--- config.mk ---
export PLATFORM = ihp-sg13g2
export DESIGN_NAME = prog_up_down_counter
export DESIGN_NICKNAME = d
export VERILOG_FILES = /design/src/rtl/prog_up_down_counter.sv
export SDC_FILE = /design/constraint.sdc
export NUM_CORES = 1
export LEC_CHECK = 0
export BUFFER_PORTS_ARGS = -buffer_cell sg13g2_buf_2
export CAP_MARGIN = 20
export CORE_AREA = 30 30 93 96
export DETAILED_ROUTE_END_ITERATION = 8
export DIE_AREA = 0 0 123 126
export GPL_TIMING_DRIVEN = 0
export RECOVER_POWER = 50
export SETUP_SLACK_MARGIN = 0.1
export SYNTH_ARGS = -nofsm -noshare
export SYNTH_HDL_FRONTEND = slang
export SYNTH_SLANG_ARGS = --single-unit
--- constraint.sdc ---
create_clock -name clk -period 1 [get_ports clk]
set_input_delay 0.1 -clock clk [delete_from_list [all_inputs] [get_ports clk]]
set_output_delay 0.1 -clock clk [all_outputs]
set_load 0.02 [all_outputs]
--- src/rtl/prog_up_down_counter.sv ---
// Loadable up/down counter with enable, clock prescaler, one-shot or
// auto-reload mode, a one-cycle terminal-count pulse R and a running flag.
module prog_up_down_counter #(
    parameter int WIDTH    = 4,
    parameter int PRESCALE = 1
) (
    input  logic             clk,
    input  logic             rst,
    input  logic             en,
    input  logic             load,
    input  logic [WIDTH-1:0] val,
    input  logic             dir,
    input  logic             mode,
    output logic [WIDTH-1:0] count,
    output logic             R,
    output logic             running
);
    localparam int PW = (PRESCALE > 1) ? $clog2(PRESCALE) : 1;
    localparam logic [PW-1:0] PRE_LAST = PW'(PRESCALE - 1);

    logic [WIDTH-1:0] reload;
    logic [PW-1:0]    pre;
    logic [WIDTH-1:0] term;
    logic             step;

    // Terminal value follows dir as sampled on this edge, so a mid-count
    // direction change retargets the count immediately.
    assign term = dir ? '0 : '1;
    assign step = running && en && (pre == PRE_LAST);

    always_ff @(posedge clk) begin
        if (rst) begin
            count   <= '0;
            reload  <= '0;
            pre     <= '0;
            running <= 1'b0;
            R       <= 1'b0;
        end else if (load) begin
            count   <= val;
            reload  <= val;
            pre     <= '0;
            running <= 1'b1;
            R       <= 1'b0;
        end else if (step) begin
            pre <= '0;
            if (count == term) begin
                R <= 1'b1;
                if (mode) count   <= reload;
                else      running <= 1'b0;
            end else begin
                R     <= 1'b0;
                count <= dir ? count - 1'b1 : count + 1'b1;
            end
        end else begin
            R <= 1'b0;
            if (running && en) pre <= pre + 1'b1;
        end
    end
endmodule

--- ihp-sg13g2_excerpts/config.mk ---
# From ihp-sg13g2/config.mk (excerpt)
# The design's config.mk overrides what is set with ?=.
export DONT_USE_CELLS += \
sg13g2_lgcp_1 \
sg13g2_sighold \
sg13g2_slgcp_1 \
sg13g2_dfrbp_2
export IO_PLACER_V ?= Metal2
export IO_PLACER_H ?= Metal3
export CORE_MARGIN ?= 17.5
export PLACE_DENSITY ?= 0.65
export MIN_ROUTING_LAYER    ?= Metal2
export MAX_ROUTING_LAYER    ?= Metal5
--- ihp-sg13g2_excerpts/tech.lef ---
# From ihp-sg13g2/lef/sg13g2_tech.lef (excerpt)
LAYER Metal2
  TYPE ROUTING ;
  DIRECTION VERTICAL ;
  PITCH 0.48 ;
  WIDTH 0.20 ;
END Metal2
LAYER Metal3
  TYPE ROUTING ;
  DIRECTION HORIZONTAL ;
  PITCH 0.42 ;
  WIDTH 0.20 ;
END Metal3
LAYER Metal4
  TYPE ROUTING ;
  DIRECTION VERTICAL ;
  PITCH 0.48 ;
  WIDTH 0.20 ;
END Metal4
LAYER Metal5
  TYPE ROUTING ;
  DIRECTION HORIZONTAL ;
  PITCH 0.42 ;
  WIDTH 0.20 ;
END Metal5
# From ihp-sg13g2/lef/sg13g2_stdcell.lef (excerpt)
SITE CoreSite
  CLASS CORE ;
  SIZE 0.48 BY 3.78 ;
END CoreSite
--- ihp-sg13g2_excerpts/setRC.tcl ---
# From ihp-sg13g2/setRC.tcl (excerpt)
# kohm/um and pF/um, for estimates until the routed wires are extracted.
set_layer_rc -layer Metal2 -resistance 2.53519E-03 -capacitance 1.69121E-04
set_layer_rc -layer Metal3 -resistance 1.54329E-03 -capacitance 1.82832E-04
set_layer_rc -layer Metal4 -resistance 6.31424E-04 -capacitance 1.66454E-04
set_layer_rc -layer Metal5 -resistance 6.84051E-04 -capacitance 8.57431E-05
set_wire_rc -signal -resistance 2.07259E-03 -capacitance 1.73072E-04
set_wire_rc -clock -resistance 2.48603E-03 -capacitance 1.44812E-04
--- ihp-sg13g2_excerpts/cells.lib ---
/* Excerpt of the cell library that the flow read, with its values unchanged. Cells: for some kinds
   of gate, the type with the most instances after synthesis (run 1). Some cells of the worst setup
   path after layout (run 1) are included. Some of that path's arcs have their delay table, in full.
   Other cells, attributes and tables are omitted. */
/* ihp-sg13g2/lib/sg13g2_stdcell_typ_1p20V_25C.lib */
library (sg13g2_stdcell_typ_1p20V_25C) {
  delay_model : table_lookup;
  capacitive_load_unit (1,pf);
  leakage_power_unit : "1pW";
  time_unit : "1ns";
  voltage_unit : "1V";
  nom_temperature : 25;
  nom_voltage : 1.2;
  operating_conditions (sg13g2_stdcell_typ_1p20V_25C) {
    process : 1;
    temperature : 25;
    voltage : 1.2;
  }
  lu_table_template (TIMING_DELAY_7x7ds1) {
    variable_1 : input_net_transition;
    variable_2 : total_output_net_capacitance;
  }
  cell (sg13g2_dfrbpq_1) {
    area : 48.9888;
    cell_leakage_power : 510.516;
    pin (Q) {
      direction : "output";
      function : "IQ";
      max_capacitance : 0.3;
    }
    pin (CLK) {
      direction : "input";
      capacitance : 0.00276968;
      rise_capacitance : 0.00296935;
      fall_capacitance : 0.00253673;
    }
    pin (D) {
      direction : "input";
      capacitance : 0.00141962;
      rise_capacitance : 0.00140953;
      fall_capacitance : 0.00142972;
    }
    pin (RESET_B) {
      direction : "input";
      capacitance : 0.00508666;
      rise_capacitance : 0.00509659;
      fall_capacitance : 0.00507838;
    }
    ff (IQ,IQN) {
      clear : "RESET_B'";
      clocked_on : "CLK";
      next_state : "D";
    }
  }
  cell (sg13g2_nand2_1) {
    area : 7.2576;
    cell_leakage_power : 81.2456;
    pin (Y) {
      direction : "output";
      function : "!(A*B)";
      max_capacitance : 0.3;
    }
    pin (A) {
      direction : "input";
      capacitance : 0.00288593;
      rise_capacitance : 0.00292764;
      fall_capacitance : 0.00284422;
    }
    pin (B) {
      direction : "input";
      capacitance : 0.00297812;
      rise_capacitance : 0.00309603;
      fall_capacitance : 0.0028602;
    }
  }
  cell (sg13g2_nor4_2) {
    area : 21.7728;
    pin (Y) {
      direction : "output";
      function : "!(A+B+C+D)";
      max_capacitance : 0.6;
      timing () {
        related_pin : "D";
        timing_sense : negative_unate;
        timing_type : combinational;
        cell_fall (TIMING_DELAY_7x7ds1) {
          index_1 ("0.0186, 0.0966, 0.174, 0.3294, 0.6408, 1.263, 2.5074");
          index_2 ("0.001, 0.0468, 0.078, 0.1296, 0.216, 0.36, 0.6");
          values ( \
            "0.023581, 0.0761434, 0.110627, 0.167645, 0.263054, 0.422073, 0.687013", \
            "0.047281, 0.122949, 0.160202, 0.218223, 0.313635, 0.47254, 0.737584", \
            "0.0596324, 0.158041, 0.201597, 0.26487, 0.362754, 0.521926, 0.786741", \
            "0.0744208, 0.210536, 0.266184, 0.342578, 0.452531, 0.618445, 0.884084", \
            "0.0919074, 0.287068, 0.363486, 0.464605, 0.601624, 0.793689, 1.07719", \
            "0.108219, 0.390456, 0.50106, 0.640738, 0.827229, 1.07294, 1.41183", \
            "0.114653, 0.515168, 0.6792, 0.885989, 1.14629, 1.48738, 1.93068" \
          );
        }
      }
    }
    pin (A) {
      direction : "input";
      capacitance : 0.00575888;
      rise_capacitance : 0.00569235;
      fall_capacitance : 0.0058254;
    }
    pin (B) {
      direction : "input";
      capacitance : 0.00571716;
      rise_capacitance : 0.00569981;
      fall_capacitance : 0.0057345;
    }
    pin (C) {
      direction : "input";
      capacitance : 0.00567206;
      rise_capacitance : 0.00570015;
      fall_capacitance : 0.00564397;
    }
    pin (D) {
      direction : "input";
      capacitance : 0.00553397;
      rise_capacitance : 0.00571868;
      fall_capacitance : 0.00534926;
    }
  }
  cell (sg13g2_o21ai_1) {
    area : 9.072;
    cell_leakage_power : 126.64;
    pin (Y) {
      direction : "output";
      function : "!((A1+A2)*B1)";
      max_capacitance : 0.3;
    }
    pin (A1) {
      direction : "input";
      capacitance : 0.00337155;
      rise_capacitance : 0.00346418;
      fall_capacitance : 0.00327892;
    }
    pin (A2) {
      direction : "input";
      capacitance : 0.0033406;
      rise_capacitance : 0.00352754;
      fall_capacitance : 0.00315366;
    }
    pin (B1) {
      direction : "input";
      capacitance : 0.00320963;
      rise_capacitance : 0.00329962;
      fall_capacitance : 0.00311964;
    }
  }
  cell (sg13g2_or2_1) {
    area : 9.072;
    pin (X) {
      direction : "output";
      function : "(A+B)";
      max_capacitance : 0.3;
      timing () {
        related_pin : "B";
        timing_sense : positive_unate;
        timing_type : combinational;
        cell_rise (TIMING_DELAY_7x7ds1) {
          index_1 ("0.0186, 0.0966, 0.174, 0.3294, 0.6408, 1.263, 2.5074");
          index_2 ("0.001, 0.0234, 0.039, 0.0648, 0.108, 0.18, 0.3");
          values ( \
            "0.0521907, 0.117816, 0.161141, 0.232647, 0.352077, 0.551049, 0.882594", \
            "0.0863646, 0.152687, 0.196159, 0.267878, 0.387377, 0.586647, 0.917926", \
            "0.107793, 0.174958, 0.218268, 0.289655, 0.40913, 0.608383, 0.940146", \
            "0.137422, 0.208057, 0.251153, 0.322367, 0.44155, 0.640166, 0.97187", \
            "0.17784, 0.256269, 0.299015, 0.369789, 0.488455, 0.687615, 1.01918", \
            "0.228646, 0.320902, 0.363674, 0.434384, 0.553135, 0.751489, 1.08225", \
            "0.29044, 0.405485, 0.452266, 0.524548, 0.644337, 0.84397, 1.17449" \
          );
        }
      }
    }
    pin (A) {
      direction : "input";
      capacitance : 0.00246875;
      rise_capacitance : 0.0024593;
      fall_capacitance : 0.00247819;
    }
    pin (B) {
      direction : "input";
      capacitance : 0.00229712;
      rise_capacitance : 0.00234896;
      fall_capacitance : 0.00224527;
    }
  }
}
# Cells and area after synthesis (run 1), for the excerpt's cell types
synth_cell_usage:
  columns: ["cell", "n", "total_area_um2"]
  rows:
  - ["dfrbpq_1", 11, 538.9]
  - ["o21ai_1", 10, 90.7]
  - ["nand2_1", 10, 72.6]
  - ["nor4_2", 1, 21.8]
  - ["or2_1", 1, 9.1]
  - ["other types (24)", 61, 671.3]
  - ["total", 94, 1404.3]

# Worst setup path after layout (run 1), arc by arc
# With extracted wires. A load is pins plus wire; the timer also models wire resistance, so a delay can differ from the table's value at that load.
layout_launch:
  path_kind: "register to register"
  launch_clk_at_ns: 0.1706
layout_path_arcs:
  columns: ["cell", "arc", "edges", "wire_delay_in_ns", "in_slew_ns", "output_load_pF", "arc_delay_ns"]
  rows:
  - ["dfrbpq_2", "CLK to Q", "rise to rise", 0.0000, 0.0723, 0.0220, 0.2261]
  - ["or2_1", "B to X", "rise to rise", 0.0003, 0.0566, 0.0187, 0.1207]
  - ["nor4_2", "D to Y", "rise to fall", 0.0003, 0.0836, 0.0078, 0.0539]
  - ["or3_2", "A to X", "fall to fall", 0.0001, 0.0447, 0.0149, 0.2038]
  - ["or3_1", "C to X", "fall to fall", 0.0002, 0.0575, 0.0045, 0.1388]
  - ["o21ai_1", "A1 to Y", "fall to rise", 0.0000, 0.0390, 0.0028, 0.0873]
layout_path_end:
  arrival_ns: 1.0022
  t_required_ns: 1.0480
  setup_slack_ns: 0.0458

==> results of run 1 <==
[worst min-delay path: cells and delay by family]
family | cells | cell delay (ps)
buffers and inverters | 1 | 60
AOI/OAI and AO/OA | 1 | 60
and+or+nand+nor | 1 | 40
[synthesized netlist by cell type (2+ instances only)]
master,n,area share [%]
sg13g2_buf_4,2,2.1
sg13g2_nor2_1,7,3.6
sg13g2_nand3_1,2,1.3
sg13g2_a21oi_1,6,3.9
sg13g2_dfrbpq_1,11,38
sg13g2_nor4_1,3,2.3
sg13g2_o21ai_1,10,6.5
sg13g2_nand2_1,10,5.2
sg13g2_nand2b_1,7,4.5
sg13g2_nor3_1,5,3.2
sg13g2_a221oi_1,2,2.1
sg13g2_inv_1,4,1.6
sg13g2_nor2b_1,3,1.9
sg13g2_nand3b_1,5,4.5
sg13g2_xnor2_1,2,2.1
sg13g2_nor3_2,2,2.3
[placed cells by master, fill, tap and decap left out, types with 4 or more instances in the layout]
cell / n
sg13g2_a21oi_1: 6
sg13g2_buf_1: 21
sg13g2_buf_2: 21
sg13g2_dfrbpq_1: 5
sg13g2_dfrbpq_2: 6
sg13g2_inv_1: 4
sg13g2_nand2_1: 10
sg13g2_nand2b_1: 7
sg13g2_nand3b_1: 5
sg13g2_nor2_1: 5
sg13g2_nor3_1: 5
sg13g2_o21ai_1: 10
sg13g2_tiehi: 11
[registers in the layout, summed over array words and instances (netlist names)]
register  flops
R             1
count         4
pre           1
reload        4
running       1
[path summary, 6_finish.rpt]
kind | cells past startpoint | slack, ps | startpoint | endpoint
worst max-delay path | 5 | 50 | count[0] | count[2]
worst min-delay path | 3 | 110 | val[0] | reload[0]
worst max register to register | 5 | 50 | count[0] | count[2]
worst min register to register | 2 | 310 | reload[1] | reload[1]
[power groups by stage]
stage               logic (mW)  clock network [mW]  registers [mW]
finish                   0.192               0.159           0.632
global placement         0.152                   0           0.648
CTS                      0.183               0.165           0.631
detailed placement       0.155                   0           0.648
floorplan                0.101                   0           0.651
global route             0.211               0.184           0.632
[stage by stage]
step | setup TNS, ps | util (%) | hold slack [ps]
CTS | 0 | 45.75 | 111.1
floorplan | 0 | - | 206.1
detailed placement | -29.08 | 40.72 | 287.2
global placement | 0 | 40.18 | 273.1
finish | 0 | 46.56 | 112.4
global route | -57.56 | 46.56 | 103.7
[layout make-up]
cell class	instances	area, um2
Fill cell	249	2143
Multi-Input combinational cell	74	767.5
Sequential cell	11	549.8
Timing Repair Buffer	39	315.7
Buffer	4	97.98
Tie cell	11	79.83
Clock buffer	3	27.22
Inverter	4	23.59
Clock inverter	1	5.443
[what timing repair did]
item | 4_1_cts | 5_1_grt
gates resized for setup | 3 | 7
gates cloned | 0 | 0
hold endpoints to repair | 0 | 0
setup endpoints to repair | 5 | 6
setup buffers | 22 | 0
pin swaps | 8 | 6
[per-layer routing]
metal,up-vias,part of all wire (%)
Metal5,-,0
Metal2,340,60
Metal1,435,-
Metal4,0,5.1
Metal3,31,35
[logic make-up after synthesis]
logic type / synth area share, %
xor+xnor: 2.067
compound gates: 13.18
flops: 38.37
simple gates: 37.34
other cells: 0.5168
buf+inv: 8.527
==> parameters.txt, run 1 <==
Parameter                              Value

Worst setup path
  Setup Crit Path Kind ... register to register
  Crit path required time ... roughly 1100 ps
  Critical path launch point type ... register
  Cell family contributing the most delay on the critical path ... simple AND/OR/NAND/NOR gates
  Worst path arrival time ... 1000 ps
  Maximum fanout encountered on the critical timing path ... 5
  CP bufs+invs ... 0
  Crit path cell chain ... or2_1 -> nor4_2 -> or3_2 -> or3_1 -> o21ai_1
  Slowest Stage Delay on Critical Path ... 230 ps
  CP max-delay cell ... sg13g2_dfrbpq_2
  Category of the worst setup path capture point ... register

Floorplanning
  Starting density of the core ... 35.02%
  Count of inserted tapcells ... 0
  Chip Width ... between 100 and 150 um
  Vertical die dimension ... 126 um
  Placeable core region ... about 4000 um2
  Total Die Area ... 15500 um2
  Num ports ... 16
  Floorplan row count ... 17

Pwr
  Switching portion of total power ... between 20% and 30%
  Internal power ... roughly 0.78 mW
  Leak pwr ... approximately 140 nW
  Proportion of power drawn by combinational gates ... roughly a fifth
  Power density over the cells ... between 500 and 600 nW/um2
  Part of the total power dissipated in the clock network ... between 10% and 20%
  Sequential share of power ... 64.2%
  Total net switching power ... ~0.21 mW
  Total chip power ... between 0.9 and 1 mW
  Worst vdd rail ir drop ... around 3.5 mV

Logic synthesis
  Post-synthesis instance area ... ~1400 um2
  Number of warnings issued by yosys ... 1
  #FFs+latches synth ... 11
  Ys flop type ... sg13g2_dfrbpq_1
  Register area share after synthesis ... about two fifths
  Post-synthesis instance total ... 94
  Number of distinct library cells after synthesis ... 29
  Post-Syn Area per Cell ... between 10 and 15 um2

Routing
  First-pass iteration count of the detailed router ... 4
  Routed Antenna Nets ... 0
  Routed length on Metal3 ... about 1.1 mm
  Via Count ... 806
  Vias per Instance ... 5.483
  Post-detailed-routing wire length ... about 3.2 mm
  Detailed-routing wirelength on Metal2 ... between 1.5 and 2 mm
  Count of routing violations after the opening detailed-route iteration ... 70
  Routed wirelength normalized by instance count ... roughly 22 um
  Metal4 layer wire length in the routed design ... 164 um
  Number of design rule violations left after detail routing ... 0

Clock network
  Root Buffer ... sg13g2_buf_2
  Clock Sink Count ... 11
  TritonCTS clock tree ... built
  CTS Hold Buffers Added ... 0
  Max Root-Sink Buffers ... 2
  Number of levels the H-tree was split into ... 1
  Clock transition at path regs ... about 70 ps
  Number of buffers created by CTS ... 3
  Clock insertion delay at the later pin of the skew report ... 170 ps

Min path
  Hold Path Class ... input port to register

STA
  Highest clock rate ... 1048 MHz
  Final count of pins violating max slew ... 0
  Setup clock skew after layout ... 9.142 ps
  Number of endpoints failing setup at the final stage ... 0
  Worst slew margin relative to its limit ... approximately nine tenths
  RSZ-0062 raised after global routing ... yes
  Max-fanout violation count ... 0
  Hold violation total from the final report ... 0
  Final cycle utilization of the critical path ... a little over nine tenths
  Shortest period the worst path allows ... approximately 950 ps
  Transition at the pin with the smallest max-transition slack ... between 200 and 250 ps
  Final worst-path setup slack ... about 46 ps

Placement
  # placed instances ... 121
  Instance area at placement ... between 1500 and 2000 um2
  Number of port buffers ... 14
  Worst slack, placed ... -21.55 ps
  Hpwl dp ... between 2 and 2.5 mm
  GP Congestion ... roughly 0.48

Final layout
  Number of antenna cells inserted ... 0
  Cell Count, Final, Fillers Out ... ~150
  Area growth, synth to finish ... 32.95%
  Summed area of non-filler cells in the final layout ... 1867 um2
  Fraction of final layout cells sized beyond drive strength 1 ... 28.57%
  Final nets ... about 160

Global route
  Routing usage on Metal4 ... 0%
  Metal2 track utilization from global routing ... between 8 and 9%
  Global-route wire length before repair ... roughly 5.0 mm
  Antenna violations before repair ... 0
  Number of global-route vias before repair ... approximately 810
  Grt Metal3 use ... roughly 3.5%
  Total congestion overflow after global routing ... 0
  Maximum number of pins on one net before global-route repair ... 9
  Global-route layer with the greatest usage ... Metal2
  Global-route usage over all layers ... under 10%

Outcome
  Result of the run ... complete, no violations

Flow run
  # Max-Cap Violations ... 0
No activity file was read; power rests on OpenSTA's default activity.
==> run 2: changes to the inputs <==
- ABC_AREA: unset -> 1
==> run 2 against run 1 <==
Against the previous run:
- the run now ends with setup timing unresolved
- final area fell by 11%
- worst hold slack lost 48 ps
- non-clock buffer count shrank 14
- sequential cell count did not move
- area after synthesis is 8.0% lower
- clock power shrank 3%
- final cell count shrank 5.4%
- die area unchanged
- routed wire length decreased by 19%
- fmax decreased by 7.8%
==> parameters.txt, run 2 <==
Parameter                              Value

Outcome
  Result of the run ... complete, but fails checks
  Failing checks ... setup timing

Worst setup path
  Category of the worst setup path capture point ... register
  Maximum fanout encountered on the critical timing path ... 3 (-2)
  Crit path required time ... 1050 ps (about the same)
  Crit path cell chain ... inv_2 -> nand2_2 -> nand2_2 -> nor2_2 -> nand3_1 -> buf_1 -> buf_1 -> o21ai_1 -> a21oi_1
  Setup Crit Path Kind ... register to register
  Slowest Stage Delay on Critical Path ... 220 ps (about the same)
  Critical path launch point type ... register
  CP bufs+invs ... 3 (+3)
  Worst path arrival time ... 1080 ps (+80 ps)
  Cell family contributing the most delay on the critical path ... simple AND/OR/NAND/NOR gates
  CP max-delay cell ... sg13g2_dfrbpq_2

Logic synthesis
  Area share of the largest cell type after synthesis ... 41.71% (+3.3 points)
  #FFs+latches synth ... 11 (unchanged)
  Most numerous cell types in the synthesized netlist ... sg13g2_nand2_1, sg13g2_inv_1, sg13g2_dfrbpq_1
  Ys flop type ... sg13g2_dfrbpq_1
  Number of distinct library cells after synthesis ... 17 (-41%)
  Cell accounting for the most synthesized area ... sg13g2_dfrbpq_1
  Post-Syn Area per Cell ... 13.18 um2 (-12%)
  Ranking of synthesized cells by area ... sg13g2_dfrbpq_1, sg13g2_nand2_1, sg13g2_a21oi_1
  Register area share after synthesis ... 41.71% (+3.3 points)
  Number of warnings issued by yosys ... 1 (unchanged)
  Post-synthesis instance area ... 1292 um2 (-8.0%)
  Post-synthesis instance total ... 98 (+4.3%)
  Most frequently used cell type in the post-synthesis netlist ... sg13g2_nand2_1

STA
  Final worst-path setup slack ... -34.66 ps (-80.47 ps)
  Final count of pins violating max slew ... 0 (unchanged)
  Setup clock skew after layout ... 2.687 ps (-6.455 ps)
  Number of endpoints failing setup at the final stage ... 5 (+5)
  Hold violation total from the final report ... 0 (unchanged)
  Worst slew margin relative to its limit ... 93.41% (+2.1 points)
  Max-fanout violation count ... 0 (unchanged)
  RSZ-0062 raised after global routing ... yes
  Highest clock rate ... 966.5 MHz (-7.8%)
  Final cycle utilization of the critical path ... 103.5% (+8.0 points)
  Shortest period the worst path allows ... 1035 ps (+80.47 ps)
  Total Neg Setup Slack ... -97.75 ps (-97.75 ps)
  Transition at the pin with the smallest max-transition slack ... 165.2 ps (-52.93 ps)

Floorplanning
  Starting density of the core ... 32.22% (-2.8 points)
  Count of inserted tapcells ... 0 (unchanged)
  Placeable core region ... 4010 um2 (unchanged)
  Total Die Area ... 15500 um2 (unchanged)
  Chip Width ... 123 um (unchanged)
  Vertical die dimension ... 126 um (unchanged)
  Num ports ... 16 (unchanged)
  Floorplan row count ... 17 (unchanged)

Global route
  Global-route layer with the greatest usage ... Metal2
  Global-route wire length before repair ... 4.075 mm (-19%)
  Global-route usage over all layers ... 2.371% (-0.53 points)
  Grt Metal3 use ... 3.737% (+0.20 points)
  Routing usage on Metal4 ... 0% (unchanged)
  Metal2 track utilization from global routing ... 6.035% (-2.7 points)
  Antenna violations before repair ... 0 (unchanged)
  Number of global-route vias before repair ... 707 (-12%)
  Maximum number of pins on one net before global-route repair ... 9 (unchanged)
  Total congestion overflow after global routing ... 0 (unchanged)

Clock network
  Root Buffer ... sg13g2_buf_2
  Clock insertion delay at the later pin of the skew report ... 160 ps (about the same)
  Number of levels the H-tree was split into ... 1 (unchanged)
  Clock transition at path regs ... 70 ps (about the same)
  TritonCTS clock tree ... built
  Number of buffers created by CTS ... 3 (unchanged)
  Clock Sink Count ... 11 (unchanged)
  Max Root-Sink Buffers ... 2 (unchanged)

Final layout
  Area growth, synth to finish ... 29.07%
  Fraction of final layout cells sized beyond drive strength 1 ... 30.22% (+1.6 points)
  Number of antenna cells inserted ... 0 (unchanged)
  Area taken by flip-flops and latches ... 546.1 um2 (-0.66%)
  Final nets ... 150 (-5.1%)
  Fillcell total ... 280 (+12%)
  Largest regs ... count: 4 flops, reload: 4 flops
  Most frequent cells in the layout ... sg13g2_buf_2, sg13g2_buf_1, sg13g2_nand2_1, sg13g2_inv_1, sg13g2_tiehi
  Multi-input gate area ... 655.0 um2 (-15%)
  Post-layout util ... 41.58% (-5.0 points)

Placement
  GP Congestion ... 0.4851 (+1.3%)
  Number of port buffers ... 13 (-1)
  Hpwl dp ... 1.937 mm (-16%)
  Worst slack, placed ... -24.23 ps (-2.678 ps)

Flow run
  # Max-Cap Violations ... 0 (unchanged)

Pwr
  Leak pwr ... 148.9 nW (+4.5%)
  Worst vdd rail ir drop ... 2.309 mV (-34%)
  Power density over the cells ... 601.5 nW/um2 (+14%)

Routing
  Vias per Instance ... 4.835 (-12%)
  Detailed-routing wirelength on Metal2 ... 1.441 mm (-25%)
  Count of routing violations after the opening detailed-route iteration ... 36 (-49%)
  Routed length on Metal3 ... 1.130 mm (+2.1%)
  Routed Antenna Nets ... 0 (unchanged)
  First-pass iteration count of the detailed router ... 4 (unchanged)
  Post-detailed-routing wire length ... 2.593 mm (-19%)
  Routed wirelength normalized by instance count ... 18.65 um (-14%)
  Metal4 layer wire length in the routed design ... 21 um (-87%)
  Via Count ... 672 (-17%)
  Number of design rule violations left after detail routing ... 0 (unchanged)

Min path
  Hold Path Class ... input port to register
run 2: cell count changes after synthesis, sizes merged, moves of 4 or more:
cell	before	now
nand2	10	23
nand3b	5	1
nor2	8	12
nand2b	8	0
nor4	4	0
inv	4	15
run 2: power by group:
group	total [mW]	switching, mW	internal, mW
registers	0.638	0.0133	0.624
logic	0.211	0.121	0.0900
clock network	0.154	0.0913	0.0630
run 2: cells by family (layout without fill, tap and decap cells):
kind of cell,after synthesis,count (layout),share of synthesized area [%]
XOR/XNOR,4,4,4.494
AO/OA/AOI/OAI,17,17,11.94
other,1,11,0.5618
AND/OR/NAND/NOR,48,48,31.04
buffers and inverters,17,48,10.25
flip-flops,11,11,41.71
run 2: path summary, 6_finish.rpt:
path | endpoint | depth (start not counted) | start | slack, ps
hold reg to reg | pre | 2 | pre | 300
setup reg to reg | running | 9 | count[1] | -30
hold / removal | reload[0] | 2 | rst | 60
setup / recovery | running | 9 | count[1] | -30
run 2: area by class of cell:
cell class,count,share of cell area (%)
Timing Repair Buffer,27,13.06
Multi-Input combinational cell,69,39.28
Sequential cell,11,32.75
Tie cell,11,4.788
Inverter,15,5.332
Clock buffer,3,1.632
Buffer,2,2.829
Clock inverter,1,0.3264
run 2: timing repair:
action / CTS / global route
hold buffers: 0 / 0
gates resized for setup: 6 / 4
setup endpoints to repair: 5 / 5
pin swaps: 6 / 3
setup buffers: 11 / 2
run 2: through the flow:
stage / instance area (um2) / cells / hold slack [ps] / total power, mW
floorplan: 1379 / 108 / 152.7 / 0.7747
global placement: 1497 / 121 / 238.8 / 0.8211
detailed placement: 1504 / 122 / 243.0 / 0.8245
CTS: 1640 / 137 / 58.45 / 1.001
global route: 1667 / 139 / 53.47 / 1.052
finish: 1667 / 139 / 64.53 / 1.003
run 2: per-layer routing:
metal	vias to the layer above	part of all wire (%)
Metal1	389	-
Metal2	281	56
Metal3	2	44
Metal4	0	0.81
Metal5	-	0
==> run 3: changes to the inputs <==
- CTS_BUF_LIST: unset -> sg13g2_buf_16
==> run 3 against run 2 <==
Against the previous run:
- count of clock-buffer cells in the layout unchanged
- the flow still finishes with violations (setup timing)
- register-to-register slack worse by 20 ps
- critical endpoint is now count[1]
- fmax down 1.8%
- first-iteration DRC count up 25%
- final area up 8.2%
- sequential power up 1%
- global-route usage up 0.31 points
- clock skew down 1.2 ps
- largest power group unchanged
- highest routed layer unchanged
==> parameters.txt, run 3 (synthesis results as in run 2) <==
Parameter                              Value

STA
  Highest clock rate ... 949.1 MHz (-1.8%)
  Transition at the pin with the smallest max-transition slack ... 196.8 ps (+31.57 ps)
  Setup clock skew after layout ... 1.527 ps (-1.160 ps)
  Hold violation total from the final report ... 0 (unchanged)
  Worst slew margin relative to its limit ... 92.15% (-1.3 points)
  RSZ-0062 raised after global routing ... yes
  Max-fanout violation count ... 0 (unchanged)
  Final count of pins violating max slew ... 0 (unchanged)
  Final worst-path setup slack ... -53.67 ps (-19.01 ps)
  Shortest period the worst path allows ... 1054 ps (+19.01 ps)
  Final cycle utilization of the critical path ... 105.4% (+1.9 points)
  Number of endpoints failing setup at the final stage ... 5 (unchanged)

Placement
  Number of port buffers ... 13 (unchanged)
  # placed instances ... 122 (unchanged)
  GP Congestion ... 0.4851 (unchanged)
  Hpwl dp ... 1.937 mm (unchanged)
  Worst slack, placed ... -24.23 ps (unchanged)

Final layout
  Most frequent cells in the layout ... sg13g2_buf_1, sg13g2_nand2_1, sg13g2_buf_2, sg13g2_tiehi, sg13g2_inv_1
  Most common library cell in the layout ignoring fill and taps ... sg13g2_buf_1
  Fraction of final layout cells sized beyond drive strength 1 ... 28.47% (-1.7 points)
  Number of antenna cells inserted ... 0 (unchanged)
  Final nets ... 155 (+3.3%)
  Cell Count, Final, Fillers Out ... 144 (+3.6%)
  Area growth, synth to finish ... 39.61%
  Largest regs ... count: 4 flops, reload: 4 flops

Clock network
  Number of buffers created by CTS ... 3 (unchanged)
  Clock transition at path regs ... 20 ps (-50 ps)
  Number of levels the H-tree was split into ... 1 (unchanged)
  Clock Sink Count ... 11 (unchanged)
  Max Root-Sink Buffers ... 2 (unchanged)
  TritonCTS clock tree ... built
  Clock insertion delay at the later pin of the skew report ... 120 ps (-40 ps)
  Root Buffer ... sg13g2_buf_16
  CTS Hold Buffers Added ... 0 (unchanged)

Global route
  Global-route usage over all layers ... 2.680% (+0.31 points)
  Total congestion overflow after global routing ... 0 (unchanged)
  Global-route wire length before repair ... 4.536 mm (+11%)
  Maximum number of pins on one net before global-route repair ... 9 (unchanged)
  Number of global-route vias before repair ... 744 (+5.2%)
  Antenna violations before repair ... 0 (unchanged)

Worst setup path
  Setup Crit Path Kind ... register to register
  Category of the worst setup path capture point ... register
  Startpoint of the most critical setup path ... count[1]
  FF-to-FF setup slack ... -50 ps (-20 ps)
  Crit path required time ... 1000 ps (-50 ps)
  Critical path launch point type ... register
  Critical Path Sink ... count[1]
  Crit Reg-Reg Endpoint ... count[1]
  Launch instance of the worst register-to-register path ... count[1]
  Maximum fanout encountered on the critical timing path ... 3 (unchanged)
  Worst path arrival time ... 1050 ps (-30 ps)
  Worst reg2reg path depth ... 11 (+2)

Routing
  Vias per Instance ... 5.049 (+4.4%)
  Routed Antenna Nets ... 0 (unchanged)
  Number of design rule violations left after detail routing ... 0 (unchanged)
  Via Count ... 727 (+8.2%)
  Count of routing violations after the opening detailed-route iteration ... 45 (+25%)
  Routed wirelength normalized by instance count ... 20.39 um (+9.3%)
  Post-detailed-routing wire length ... 2.936 mm (+13%)
  First-pass iteration count of the detailed router ... 3 (-1)

Floorplanning
  Count of inserted tapcells ... 0 (unchanged)
  Starting density of the core ... 32.22% (unchanged)
  Floorplan row count ... 17 (unchanged)
  Chip Width ... 123 um (unchanged)
  Num ports ... 16 (unchanged)
  Total Die Area ... 15500 um2 (unchanged)
  Vertical die dimension ... 126 um (unchanged)
  Placeable core region ... 4010 um2 (unchanged)

Min path
  Hold Path Class ... input port to register

Pwr
  Leak pwr ... 144.3 nW (-3.1%)
  Power density over the cells ... 803.3 nW/um2 (+34%)
  Worst vdd rail ir drop ... 12.34 mV (+430%)

Outcome
  Result of the run ... complete, but fails checks
  Failing checks ... setup timing

Flow run
  # Max-Cap Violations ... 0 (unchanged)
## run 3: cell types whose count changed in the layout (fill, tap and decap cells not counted), sizes merged
cell  before  now
buf       32   37
## run 3: routing by layer
metal	wire (um)	global-route usage [%]	vias to the layer above
Metal1	-	-	399
Metal2	1706	7.380	306
Metal3	1158	3.805	22
Metal4	70	0	0
Metal5	0	0	-
## run 3: report_power, final
part | internal [mW] | total, mW | switching, mW
Combinational | 0.0953 | 0.226 | 0.131
Clock | 0.439 | 0.577 | 0.138
Sequential | 0.631 | 0.645 | 0.0139
## run 3: worst max-delay path, stage by stage, from the launching register on
cell	delay, ps
sg13g2_dfrbpq_2	200
sg13g2_inv_2	30
sg13g2_nand2_2	40
sg13g2_nand2_2	70
sg13g2_buf_1	80
sg13g2_buf_1	60
sg13g2_buf_1	60
sg13g2_buf_1	60
sg13g2_buf_2	70
sg13g2_xnor2_1	90
sg13g2_o21ai_1	100
sg13g2_a21oi_1	70
## run 3: metrics by stage
step | hold WS [ps] | setup TNS (ps) | instance area, um2 | util, % | power [mW]
4_1_cts | 111.4 | 0 | 1794 | 44.75 | 1.444
3_3_place_gp | 238.8 | -41.09 | 1497 | 37.33 | 0.8211
3_5_place_dp | 243.0 | -61.51 | 1504 | 37.51 | 0.8245
2_1_floorplan | 152.7 | 0 | 1379 | - | 0.7747
5_1_grt | 117.8 | -630.2 | 1804 | 44.98 | 1.505
6_report | 114.6 | -149.8 | 1804 | 44.98 | 1.449
## run 3: worst min path at each step
stage / startpoint / to / slack [ps] / cells past startpoint
floorplan: rst / reload[0] / 150 / 1
global placement: rst / reload[0] / 240 / 2
detailed placement: rst / reload[0] / 240 / 2
CTS: rst / reload[0] / 110 / 2
global route: rst / running / 120 / 2
finish: rst / reload[0] / 110 / 2
## run 3: final cells by class
type | instances | area (um2)
plain buffers | 2 | 30.84
tie cells | 11 | 79.83
fillers | 266 | 2206
clock inverters | 1 | 5.443
inverters | 15 | 94.35
multi-input cells | 69 | 656.8
repair buffers | 32 | 254.0
clock buffers | 3 | 136.1
flip-flops and latches | 11 | 546.1
## run 3: what timing repair did
item                       CTS  global route
pin swaps                    8             7
gates resized for setup      8             4
setup buffers               16             2
setup endpoints to repair    5             5
